[config.mk]
export PLATFORM = ihp-sg13g2
export DESIGN_NAME = io_interconnect
export DESIGN_NICKNAME = d
export VERILOG_FILES = /design/src/rtl/io_pkg.sv /design/src/rtl/io_addr_decode.sv /design/src/rtl/io_interconnect.sv
export SDC_FILE = /design/constraint.sdc
export NUM_CORES = 1
export LEC_CHECK = 0
export BUFFER_PORTS_ARGS = -buffer_cell sg13g2_buf_4
export CORE_MARGIN = 20
export CORE_UTILIZATION = 41
export DETAILED_ROUTE_END_ITERATION = 8
export GPL_TIMING_DRIVEN = 0
export MAX_ROUTING_LAYER = Metal4
export PLACE_DENSITY = 0.79
export SYNTH_ARGS = -nofsm -noshare
export SYNTH_HDL_FRONTEND = slang
export SYNTH_SLANG_ARGS = --single-unit
export TNS_END_PERCENT = 100
[constraint.sdc]
create_clock -name clk -period 1.1 [get_ports clk]
set_clock_uncertainty 0.05 [all_clocks]
set_input_delay 0.11 -clock clk [delete_from_list [all_inputs] [get_ports clk]]
set_output_delay 0.11 -clock clk [all_outputs]
set_load 0.03 [all_outputs]
[src/rtl/io_pkg.sv]
`default_nettype none
// ============================================================================
// Module   : io_pkg
// Brief    : Shared widths, FSM state type and defaults for io_interconnect.
// Revision : 1.0 - initial release
// ============================================================================
package io_pkg;

    localparam int c_addr_w  = 32;
    localparam int c_data_w  = 32;
    localparam int c_waddr_w = 30;
    localparam int c_strb_w  = 4;
    localparam int c_count_w = 16;

    localparam logic [31:0] c_unmapped_data_default = 32'h0000_0000;

    typedef enum logic [1:0] {
        ST_IDLE = 2'd0,
        ST_REQ  = 2'd1,
        ST_RESP = 2'd2,
        ST_ACK  = 2'd3
    } io_state_t;

endpackage
`default_nettype wire

[src/rtl/io_addr_decode.sv]
`default_nettype none
// ============================================================================
// Module   : io_addr_decode
// Brief    : Combinational window match; lowest-index matching slave wins.
// Revision : 1.0 - initial release
// ============================================================================
module io_addr_decode
    import io_pkg::*;
#(
    parameter int              N     = 4,
    parameter logic [N*32-1:0] BASES = '0,
    parameter logic [N*32-1:0] MASKS = '0
) (
    input  logic [c_addr_w-1:0] i_addr,
    output logic [N-1:0]        hit,
    output logic                miss
);

    logic [N-1:0] w_match;

    for (genvar gi = 0; gi < N; gi++) begin : g_match
        assign w_match[gi] = ((i_addr & MASKS[32*gi +: 32]) == BASES[32*gi +: 32]);
    end

    // Scan from the top down so the lowest matching index is the one left standing.
    always_comb begin
        hit = '0;
        for (int i = N - 1; i >= 0; i--) begin
            if (w_match[i]) begin
                hit    = '0;
                hit[i] = 1'b1;
            end
        end
    end

    assign miss = ~(|w_match);

endmodule
`default_nettype wire

[src/rtl/io_interconnect.sv]
`default_nettype none
// ============================================================================
// Module   : io_interconnect
// Brief    : CPU IO bus to N avalid/aready/bvalid slaves, one transaction in
//            flight, unmapped-access reply and sticky error record.
//            Define IO_INTERCONNECT_TIMEOUT_EN to force-complete hung slaves.
// Revision : 1.0 - initial release
// ============================================================================
module io_interconnect
    import io_pkg::*;
#(
    parameter int              N             = 4,
    parameter logic [N*32-1:0] BASES         = '0,
    parameter logic [N*32-1:0] MASKS         = '0,
    parameter int              TIMEOUT       = 255,
    parameter logic [31:0]     UNMAPPED_DATA = c_unmapped_data_default
) (
    input  logic                 clk,
    input  logic                 rst_n,
    input  logic                 m_addr_strobe,
    input  logic                 m_read_strobe,
    input  logic                 m_write_strobe,
    input  logic [c_addr_w-1:0]  m_addr,
    input  logic [c_strb_w-1:0]  m_byte_enable,
    input  logic [c_data_w-1:0]  m_write_data,
    output logic [c_data_w-1:0]  m_read_data,
    output logic                 m_ready,
    output logic [N-1:0]         s_avalid,
    input  logic [N-1:0]         s_aready,
    output logic                 s_awe,
    output logic [c_waddr_w-1:0] s_aaddr,
    output logic [c_data_w-1:0]  s_adata,
    output logic [c_strb_w-1:0]  s_astrb,
    input  logic [N-1:0]         s_bvalid,
    input  logic [N*32-1:0]      s_bdata,
    output logic                 err,
    output logic [c_addr_w-1:0]  err_addr,
    input  logic                 err_clear
);

    io_state_t            r_state;
    io_state_t            w_state_nxt;
    logic [N-1:0]         r_sel;
    logic [c_addr_w-1:0]  r_addr;
    logic [c_data_w-1:0]  r_wdata;
    logic [c_strb_w-1:0]  r_strb;
    logic                 r_awe;
    logic [c_data_w-1:0]  r_rdata;
    logic                 r_err;
    logic [c_addr_w-1:0]  r_err_addr;

    logic [N-1:0]         w_hit;
    logic                 w_miss;
    logic                 w_start;
    logic                 w_aready;
    logic                 w_bvalid;
    logic [c_data_w-1:0]  w_bdata;
    logic                 w_load;
    logic                 w_rdata_we;
    logic [c_data_w-1:0]  w_rdata_nxt;
    logic                 w_err_set;
    logic [c_addr_w-1:0]  w_err_addr_nxt;
    logic                 w_timeout;

    io_addr_decode #(
        .N     (N),
        .BASES (BASES),
        .MASKS (MASKS)
    ) u_addr_decode (
        .i_addr (m_addr),
        .hit    (w_hit),
        .miss   (w_miss)
    );

    assign w_start  = m_addr_strobe & (m_read_strobe | m_write_strobe);
    assign w_aready = |(s_aready & r_sel);
    assign w_bvalid = |(s_bvalid & r_sel);

    always_comb begin
        w_bdata = '0;
        for (int i = 0; i < N; i++) begin
            if (r_sel[i]) begin
                w_bdata = w_bdata | s_bdata[32*i +: 32];
            end
        end
    end

`ifdef IO_INTERCONNECT_TIMEOUT_EN
    localparam logic [c_count_w-1:0] c_timeout = c_count_w'(TIMEOUT);

    logic [c_count_w-1:0] r_count;
    logic [c_count_w-1:0] w_count_inc;
    logic                 w_busy;

    assign w_busy      = (r_state == ST_REQ) || (r_state == ST_RESP);
    assign w_count_inc = r_count + 1'b1;
    // >= rather than == so a limit crossed while moving REQ->RESP still fires.
    assign w_timeout   = w_busy && (w_count_inc >= c_timeout);

    always_ff @(posedge clk or negedge rst_n) begin
        if (!rst_n) begin
            r_count <= '0;
        end else if (w_load) begin
            r_count <= '0;
        end else if (w_busy) begin
            r_count <= w_count_inc;
        end
    end
`else
    assign w_timeout = 1'b0;
`endif

    always_ff @(posedge clk or negedge rst_n) begin
        if (!rst_n) begin
            r_state <= ST_IDLE;
        end else begin
            r_state <= w_state_nxt;
        end
    end

    always_comb begin
        w_state_nxt    = r_state;
        w_load         = 1'b0;
        w_rdata_we     = 1'b0;
        w_rdata_nxt    = w_bdata;
        w_err_set      = 1'b0;
        w_err_addr_nxt = m_addr;
        case (r_state)
            ST_IDLE: begin
                if (w_start) begin
                    w_load = 1'b1;
                    if (w_miss) begin
                        w_state_nxt = ST_ACK;
                        w_rdata_we  = 1'b1;
                        w_rdata_nxt = UNMAPPED_DATA;
                        w_err_set   = 1'b1;
                    end else begin
                        w_state_nxt = ST_REQ;
                    end
                end
            end
            ST_REQ: begin
                if (w_aready && w_bvalid) begin
                    w_state_nxt = ST_ACK;
                    w_rdata_we  = 1'b1;
                end else if (w_timeout) begin
                    w_state_nxt    = ST_ACK;
                    w_rdata_we     = 1'b1;
                    w_rdata_nxt    = UNMAPPED_DATA;
                    w_err_set      = 1'b1;
                    w_err_addr_nxt = r_addr;
                end else if (w_aready) begin
                    w_state_nxt = ST_RESP;
                end
            end
            ST_RESP: begin
                if (w_bvalid) begin
                    w_state_nxt = ST_ACK;
                    w_rdata_we  = 1'b1;
                end else if (w_timeout) begin
                    w_state_nxt    = ST_ACK;
                    w_rdata_we     = 1'b1;
                    w_rdata_nxt    = UNMAPPED_DATA;
                    w_err_set      = 1'b1;
                    w_err_addr_nxt = r_addr;
                end
            end
            ST_ACK: begin
                w_state_nxt = ST_IDLE;
            end
            default: begin
                w_state_nxt = ST_IDLE;
            end
        endcase
        // A start while busy is dropped; a same-cycle timeout keeps logging priority.
        if (w_start && (r_state != ST_IDLE) && !w_err_set) begin
            w_err_set      = 1'b1;
            w_err_addr_nxt = m_addr;
        end
    end

    always_ff @(posedge clk or negedge rst_n) begin
        if (!rst_n) begin
            r_sel   <= '0;
            r_addr  <= '0;
            r_wdata <= '0;
            r_strb  <= '0;
            r_awe   <= 1'b0;
        end else if (w_load) begin
            r_sel   <= w_hit;
            r_addr  <= m_addr;
            r_wdata <= m_write_data;
            r_strb  <= m_byte_enable;
            r_awe   <= m_write_strobe;
        end
    end

    always_ff @(posedge clk or negedge rst_n) begin
        if (!rst_n) begin
            r_rdata <= '0;
        end else if (w_rdata_we) begin
            r_rdata <= w_rdata_nxt;
        end
    end

    // A clear coinciding with a new error restarts the record at the new address.
    always_ff @(posedge clk or negedge rst_n) begin
        if (!rst_n) begin
            r_err      <= 1'b0;
            r_err_addr <= '0;
        end else if (w_err_set) begin
            r_err <= 1'b1;
            if (!r_err || err_clear) begin
                r_err_addr <= w_err_addr_nxt;
            end
        end else if (err_clear) begin
            r_err <= 1'b0;
        end
    end

    assign s_avalid    = (r_state == ST_REQ) ? r_sel : '0;
    assign s_awe       = r_awe;
    assign s_aaddr     = r_addr[c_addr_w-1:2];
    assign s_adata     = r_wdata;
    assign s_astrb     = r_strb;
    assign m_ready     = (r_state == ST_ACK);
    assign m_read_data = r_rdata;
    assign err         = r_err;
    assign err_addr    = r_err_addr;

endmodule
`default_nettype wire

==> flow_summary.json, run 1 <==
{
  "synthDistinctLibCells": 25,
  "slowest_stage": "dfrbpq_2",
  "fmax_ghz": 0.900,
  "die-area_um2": 37700,
  "die_w_um": 194,
  "finalHoldViolCount": 0,
  "dp_slack_ns": -0.780,
  "cts.path.max_buffers": 3,
  "p_leak_uw": 0.606,
  "violations": "fanout limit, setup timing",
  "synthMuxAreaShare": 0.239,
  "end_kind": "register",
  "power_density_nw_per_um2": 826,
  "port_buffers": 241,
  "clkTransAtPathRegs_ns": 0.02,
  "ys_top_cells_by_area": "dfrbpq_1, mux2_1, buf_8",
  "tapCellCount": 0,
  "grt_pass1_vias": 4847,
  "cp.arrival_ns": 1.30,
  "synthFlopType": "dfrbpq_1",
  "status": "complete, but fails checks",
  "setup_ws_ns": -0.0114,
  "dp_hpwl_mm": 19.0,
  "synth_simple_gate_area_share": 0.0257,
  "gp_congestion": 0.729,
  "synth_xor_area_frac": 0,
  "clock_latency_ns": 0.37,
  "grt_max_degree": 17,
  "grt.overflow.total": 0,
  "drc": 0,
  "cp.required_ns": 1.29,
  "worst_pin_slew_ns": 0.370,
  "netlist_area_um2": 9730,
  "drtIter0Drc": 198,
  "io_pins": 347,
  "synth_cells": 322,
  "dp.cells": 603,
  "drive_gt1_frac": 0.426,
  "path_cells": "nor2_2, nor2b_2, buf_8, buf_16, buf_16, buf_16, buf_16, mux2_1",
  "yosysTopAreaCellShare": 0.680,
  "ctsHtreeMaxLevel": 5,
  "synth.most_common_cell": "dfrbpq_1",
  "wirelength_mm": 28.8,
  "setup_violations": 4,
  "synth-seq-area-share": 0.680,
  "vias": 4314,
  "grt_pass1_wl_mm": 41.2,
  "area_growth_syn_to_layout_pct": 79.0,
  "start_util": 0.419,
  "fin_cells": 782,
  "antenna_left": 0,
  "n_antenna_cell": 0,
  "synth_compound_area_frac": 0.0130,
  "worstSetupPathType": "register to register",
  "drv_fanout": 1,
  "fin_nets": 987,
  "synth_comb_area_leader": "multiplexers",
  "total_power_uw": 14400,
  "core_um2": 23200,
  "drt-metal2-wl_mm": 16.6,
  "period_share": 1.01,
  "multi_input_area_um2": 2710,
  "maxCapViolations": 0,
  "start_kind": "register",
  "metal4_length_um": 832,
  "ir_drop_mv": 13.5,
  "syn_area_per_cell_um2": 30.2,
  "dr.pass1.iters": 4,
  "holdWs_ns": 0.0416,
  "synth_warnings": 1,
  "cts_buffers": 49,
  "path_max_fanout": 8,
  "seqCellArea_um2": 6620,
  "maxSlewViolCount": 0,
  "critPathTopFamily": "buffers and inverters",
  "relSlewSlack": 0.852,
  "wl_per_cell_um": 36.8,
  "dr_wl_metal3_mm": 11.4,
  "antenna_found_initial": 0,
  "cp.buffers_inverters": 5,
  "via_per_inst": 5.52,
  "cts_tree": "done",
  "yosys.area.top_type": "dfrbpq_1",
  "max_stage_delay_ns": 0.21,
  "track_usage": 0.142,
  "synthTopCellsByCount": "dfrbpq_1, mux2_1, buf_8, nand2_1, nand3_1",
  "num_rows": 40,
  "cts_root_buffer": "buf_8",
  "ys_ff_latch": 135,
  "fillers": 785,
  "hp-class": "input pin to register",
  "cp_common_cell": "buf_16",
  "die_y_um": 194,
  "clock-sinks": 135,
  "rsz0062_at_grt": "true",
  "min_period_ns": 1.11
}
-- logic make-up after synthesis --
logic type / after synthesis
multiplexers: 128
buffers and inverters: 20
flip-flops: 135
other: 1
AO/OA/AOI/OAI: 11
AND/OR/NAND/NOR: 27
-- metrics by stage --
stage	instance area [um^2]	TNS (ns)	utilization
after floorplan	9750	0	-
after global placement	13200	-24.17	0.570
after detailed placement	13500	-50.30	0.582
after CTS	17400	-0.804	0.748
after global routing	17400	-1.24	0.750
final	17400	-0.0205	0.750
-- cells in the final DEF (no fill, tap or decap) --
master / count
dlygate4sd3_1: 104
nor2_2: 2
buf_4: 243
buf_8: 49
nor2_1: 1
a21o_1: 3
nor3_2: 1
nand2b_1: 1
inv_1: 9
nor2b_1: 4
dfrbpq_2: 3
and2_1: 1
buf_16: 29
dfrbpq_1: 132
tielo: 3
mux2_1: 128
buf_1: 42
a22oi_1: 3
buf_2: 2
o21ai_1: 2
nand3b_1: 2
nand2_2: 2
nor2b_2: 1
nand2_1: 4
nand3_1: 6
a221oi_1: 1
a21oi_1: 1
a21oi_2: 1
or2_1: 2
-- power by group --
| group | total, uW | switching, uW | internal (uW) |
|---|---|---|---|
| clock | 6160 | 1840 | 4320 |
| sequential | 6950 | 86.4 | 6860 |
| combinational | 1280 | 524 | 751 |
-- path summary, 6_finish.rpt --
check | slack, ns | endpoint | from | cells past startpoint
setup / recovery | -0.01 | r_addr[22] | r_state[1] | 8
hold / removal | 0.04 | r_state[0] | m_addr_strobe | 3
setup reg to reg | -0.01 | r_addr[22] | r_state[1] | 8
hold reg to reg | 0.27 | s_adata[12] | s_adata[12] | 1
max in group asynchronous | 0.26 | m_read_data[25] | rst_n | 5
min in group asynchronous | 0.18 | r_addr[20] | rst_n | 3
-- worst register-to-register path, delay by kind of cell, from the launching register on --
kind	cells	stage delay, ns
DFF	1	0.21
and+or+nand+nor	2	0.19
buffers and inverters	5	0.36
muxes	1	0.16
-- final cells by class --
| class | instances | area share |
|---|---|---|
| clock inverter | 7 | 0.00219 |
| tie | 3 | 0.00125 |
| timing repair buffer | 403 | 0.349 |
| clock buffer | 49 | 0.0863 |
| multi-input combinational | 166 | 0.156 |
| sequential | 135 | 0.380 |
| buffer | 17 | 0.0247 |
| inverter | 2 | 0.000625 |
-- sequential cells by signal, indices dropped and copies added, names as in the netlist --
name and count:
r_sel 1, s_astrb 4, s_adata 32, err 1, m_read_data 32, err_addr 32, s_awe 1, r_state 2
r_addr 30
-- timing repair --
action	4_1_cts	5_1_grt
setup endpoints to repair	131	111
setup buffers	24	4
hold buffers	104	0
pin swaps	4	4
endpoints found under the hold margin	134	0
gates cloned	0	0
resized for setup	57	9
-- layer usage --
metal	GRT usage	up-vias	share of wire
Metal1	-	2169	-
Metal2	0.276	2053	0.58
Metal3	0.144	92	0.40
Metal4	0.00419	0	0.029
Metal5	-	-	0
(Power assumes the default switching activity.)
==> run 2: changes to the inputs <==
--- a/config.mk
+++ b/config.mk
@@ -7,11 +7,11 @@
 export LEC_CHECK = 0
 export BUFFER_PORTS_ARGS = -buffer_cell sg13g2_buf_4
 export CORE_MARGIN = 20
-export CORE_UTILIZATION = 41
+export CORE_UTILIZATION = 35
 export DETAILED_ROUTE_END_ITERATION = 8
 export GPL_TIMING_DRIVEN = 0
 export MAX_ROUTING_LAYER = Metal4
-export PLACE_DENSITY = 0.79
+export PLACE_DENSITY = 0.69
 export SYNTH_ARGS = -nofsm -noshare
 export SYNTH_HDL_FRONTEND = slang
 export SYNTH_SLANG_ARGS = --single-unit
==> run 2 against run 1 <==
The run ends with fanout limit unresolved. Flip-flop and latch count unchanged. Sequential share of layout area increased by 0.14 points. Combinational power decreased by 3%. Via count decreased by 2.6%. Final area decreased by 0.38%. Sequential power about the same. Setup slack improved by 0.035 ns. Critical path type unchanged. Highest routed layer unchanged.
==> flow_summary.json, run 2 (same netlist as run 1, synthesis figures left out) <==
{
  "port_buffers": 241,
  "p_seq_frac": 0.486,
  "dp_hpwl_mm": 19.1,
  "setup_ws_ns": 0.0236,
  "comb_power_share": 0.087,
  "clkTransAtPathRegs_ns": 0.02,
  "min_period_ns": 1.08,
  "stdcell_area_um2": 17400,
  "final_common_cell": "buf_4",
  "drv_fanout": 1,
  "cp.required_ns": 1.31,
  "finalHoldViolCount": 0,
  "swShare": 0.165,
  "power_density_nw_per_um2": 823,
  "start_util": 0.359,
  "cts_root_buffer": "buf_8",
  "ctsHtreeMaxLevel": 5,
  "grt_pass1_vias": 4798,
  "period_share": 0.979,
  "die_y_um": 207,
  "gp_congestion": 0.736,
  "worst_pin_slew_ns": 0.336,
  "clockPowerShare": 0.427,
  "end_kind": "register",
  "fmax_ghz": 0.929,
  "drive_gt1_frac": 0.425,
  "tapCellCount": 0,
  "fin_cells": 783,
  "ir_drop_mv": 16.0,
  "holdWs_ns": 0.0387,
  "violations": "fanout limit",
  "dp.cells": 602,
  "wirelength_mm": 26.8,
  "antenna_found_initial": 0,
  "wl_per_cell_um": 34.2,
  "cp.arrival_ns": 1.29,
  "p_switching_uw": 2360,
  "num_rows": 43,
  "internal_power_uw": 11900,
  "core_um2": 27100,
  "fillers": 1137,
  "worstSetupPathType": "register to register",
  "relSlewSlack": 0.866,
  "drc": 0,
  "cts_buffers": 49,
  "io_pins": 347,
  "fin_nets": 988,
  "p_leak_uw": 0.841,
  "die_w_um": 207,
  "final_cell_mix": "buf_4, dfrbpq_1, mux2_1",
  "multi_input_area_um2": 2710,
  "setup_violations": 0,
  "dp_slack_ns": -0.789,
  "hp-class": "input pin to register",
  "cts_tree": "done",
  "antenna_left": 0,
  "maxSlewViolCount": 0,
  "seqCellArea_um2": 6620,
  "grt_pass1_wl_mm": 38.9,
  "grt_max_degree": 17,
  "cts.path.max_buffers": 3,
  "die-area_um2": 42700,
  "path_max_fanout": 8,
  "clock_latency_ns": 0.36,
  "area_growth_syn_to_layout_pct": 78.3,
  "clock-sinks": 135,
  "vias": 4202,
  "drtIter0Drc": 133,
  "start_kind": "register",
  "rsz0062_at_grt": "true",
  "maxCapViolations": 0,
  "track_usage": 0.115,
  "dr.pass1.iters": 4,
  "via_per_inst": 5.37,
  "dpl_cell_area_um2": 13500,
  "n_antenna_cell": 0,
  "status": "complete, but fails checks",
  "grt.overflow.total": 0
}
## run 2: changes by cell type in the layout (fill, tap and decap cells not counted), sizes merged
cell,before,now
buf,365,366
## run 2: path summary, 6_finish.rpt
| check | from | slack (ns) | to | depth (start not counted) |
|---|---|---|---|---|
| max | r_state[1] | 0.02 | r_addr[5] | 7 |
| min | m_addr_strobe | 0.04 | r_state[0] | 3 |
| max reg2reg | r_state[1] | 0.02 | r_addr[5] | 7 |
| min reg2reg | s_adata[5] | 0.27 | s_adata[5] | 1 |
| max in group asynchronous | rst_n | 0.19 | r_addr[25] | 5 |
| min in group asynchronous | rst_n | 0.08 | r_addr[20] | 2 |
## run 2: power by group through the flow
stage | combinational, uW | sequential (uW) | clock [uW]
final | 1240 | 6950 | 6100
after global routing | 1310 | 6960 | 6430
after CTS | 1240 | 6940 | 6140
after detailed placement | 974 | 6990 | 0
after global placement | 937 | 6990 | 0
after floorplan | 174 | 7170 | 0
## run 2: stage by stage
step | TNS [ns] | total power, uW | util
global route | -0.158 | 14700 | 0.641
CTS | -1.51 | 14300 | 0.641
floorplan | 0 | 7340 | -
finish | 0 | 14300 | 0.641
global placement | -23.13 | 7930 | 0.489
detailed placement | -60.18 | 7960 | 0.499
## run 2: worst max-delay path, stage by stage (launching register included)
cell and delay (ns):
dfrbpq_2 0.21, nor2_2 0.08, nor2b_2 0.12, buf_8 0.10, buf_16 0.07, buf_4 0.11
buf_16 0.08, mux2_1 0.16
## run 2: what timing repair did
action                                 CTS  global route
endpoints found under the hold margin  134             0
setup endpoints to repair              131            72
setup buffers                           19             8
pin swaps                                3             4
resized for setup                       58            11
hold buffers                           104             0
## run 2: final cells by class
| type | count | area share |
|---|---|---|
| flip-flops and latches | 135 | 0.381 |
| plain buffers | 15 | 0.0226 |
| clock buffers | 49 | 0.0867 |
| inverters | 2 | 0.000627 |
| multi-input cells | 166 | 0.156 |
| tie cells | 3 | 0.00125 |
| repair buffers | 406 | 0.349 |
| clock inverters | 7 | 0.00220 |
## run 2: metal layers
layer / routed length, um / GRT usage
Metal2: 15100 / 0.217
Metal3: 11300 / 0.124
Metal4: 305 / 0.00157
Metal5: 0 / -
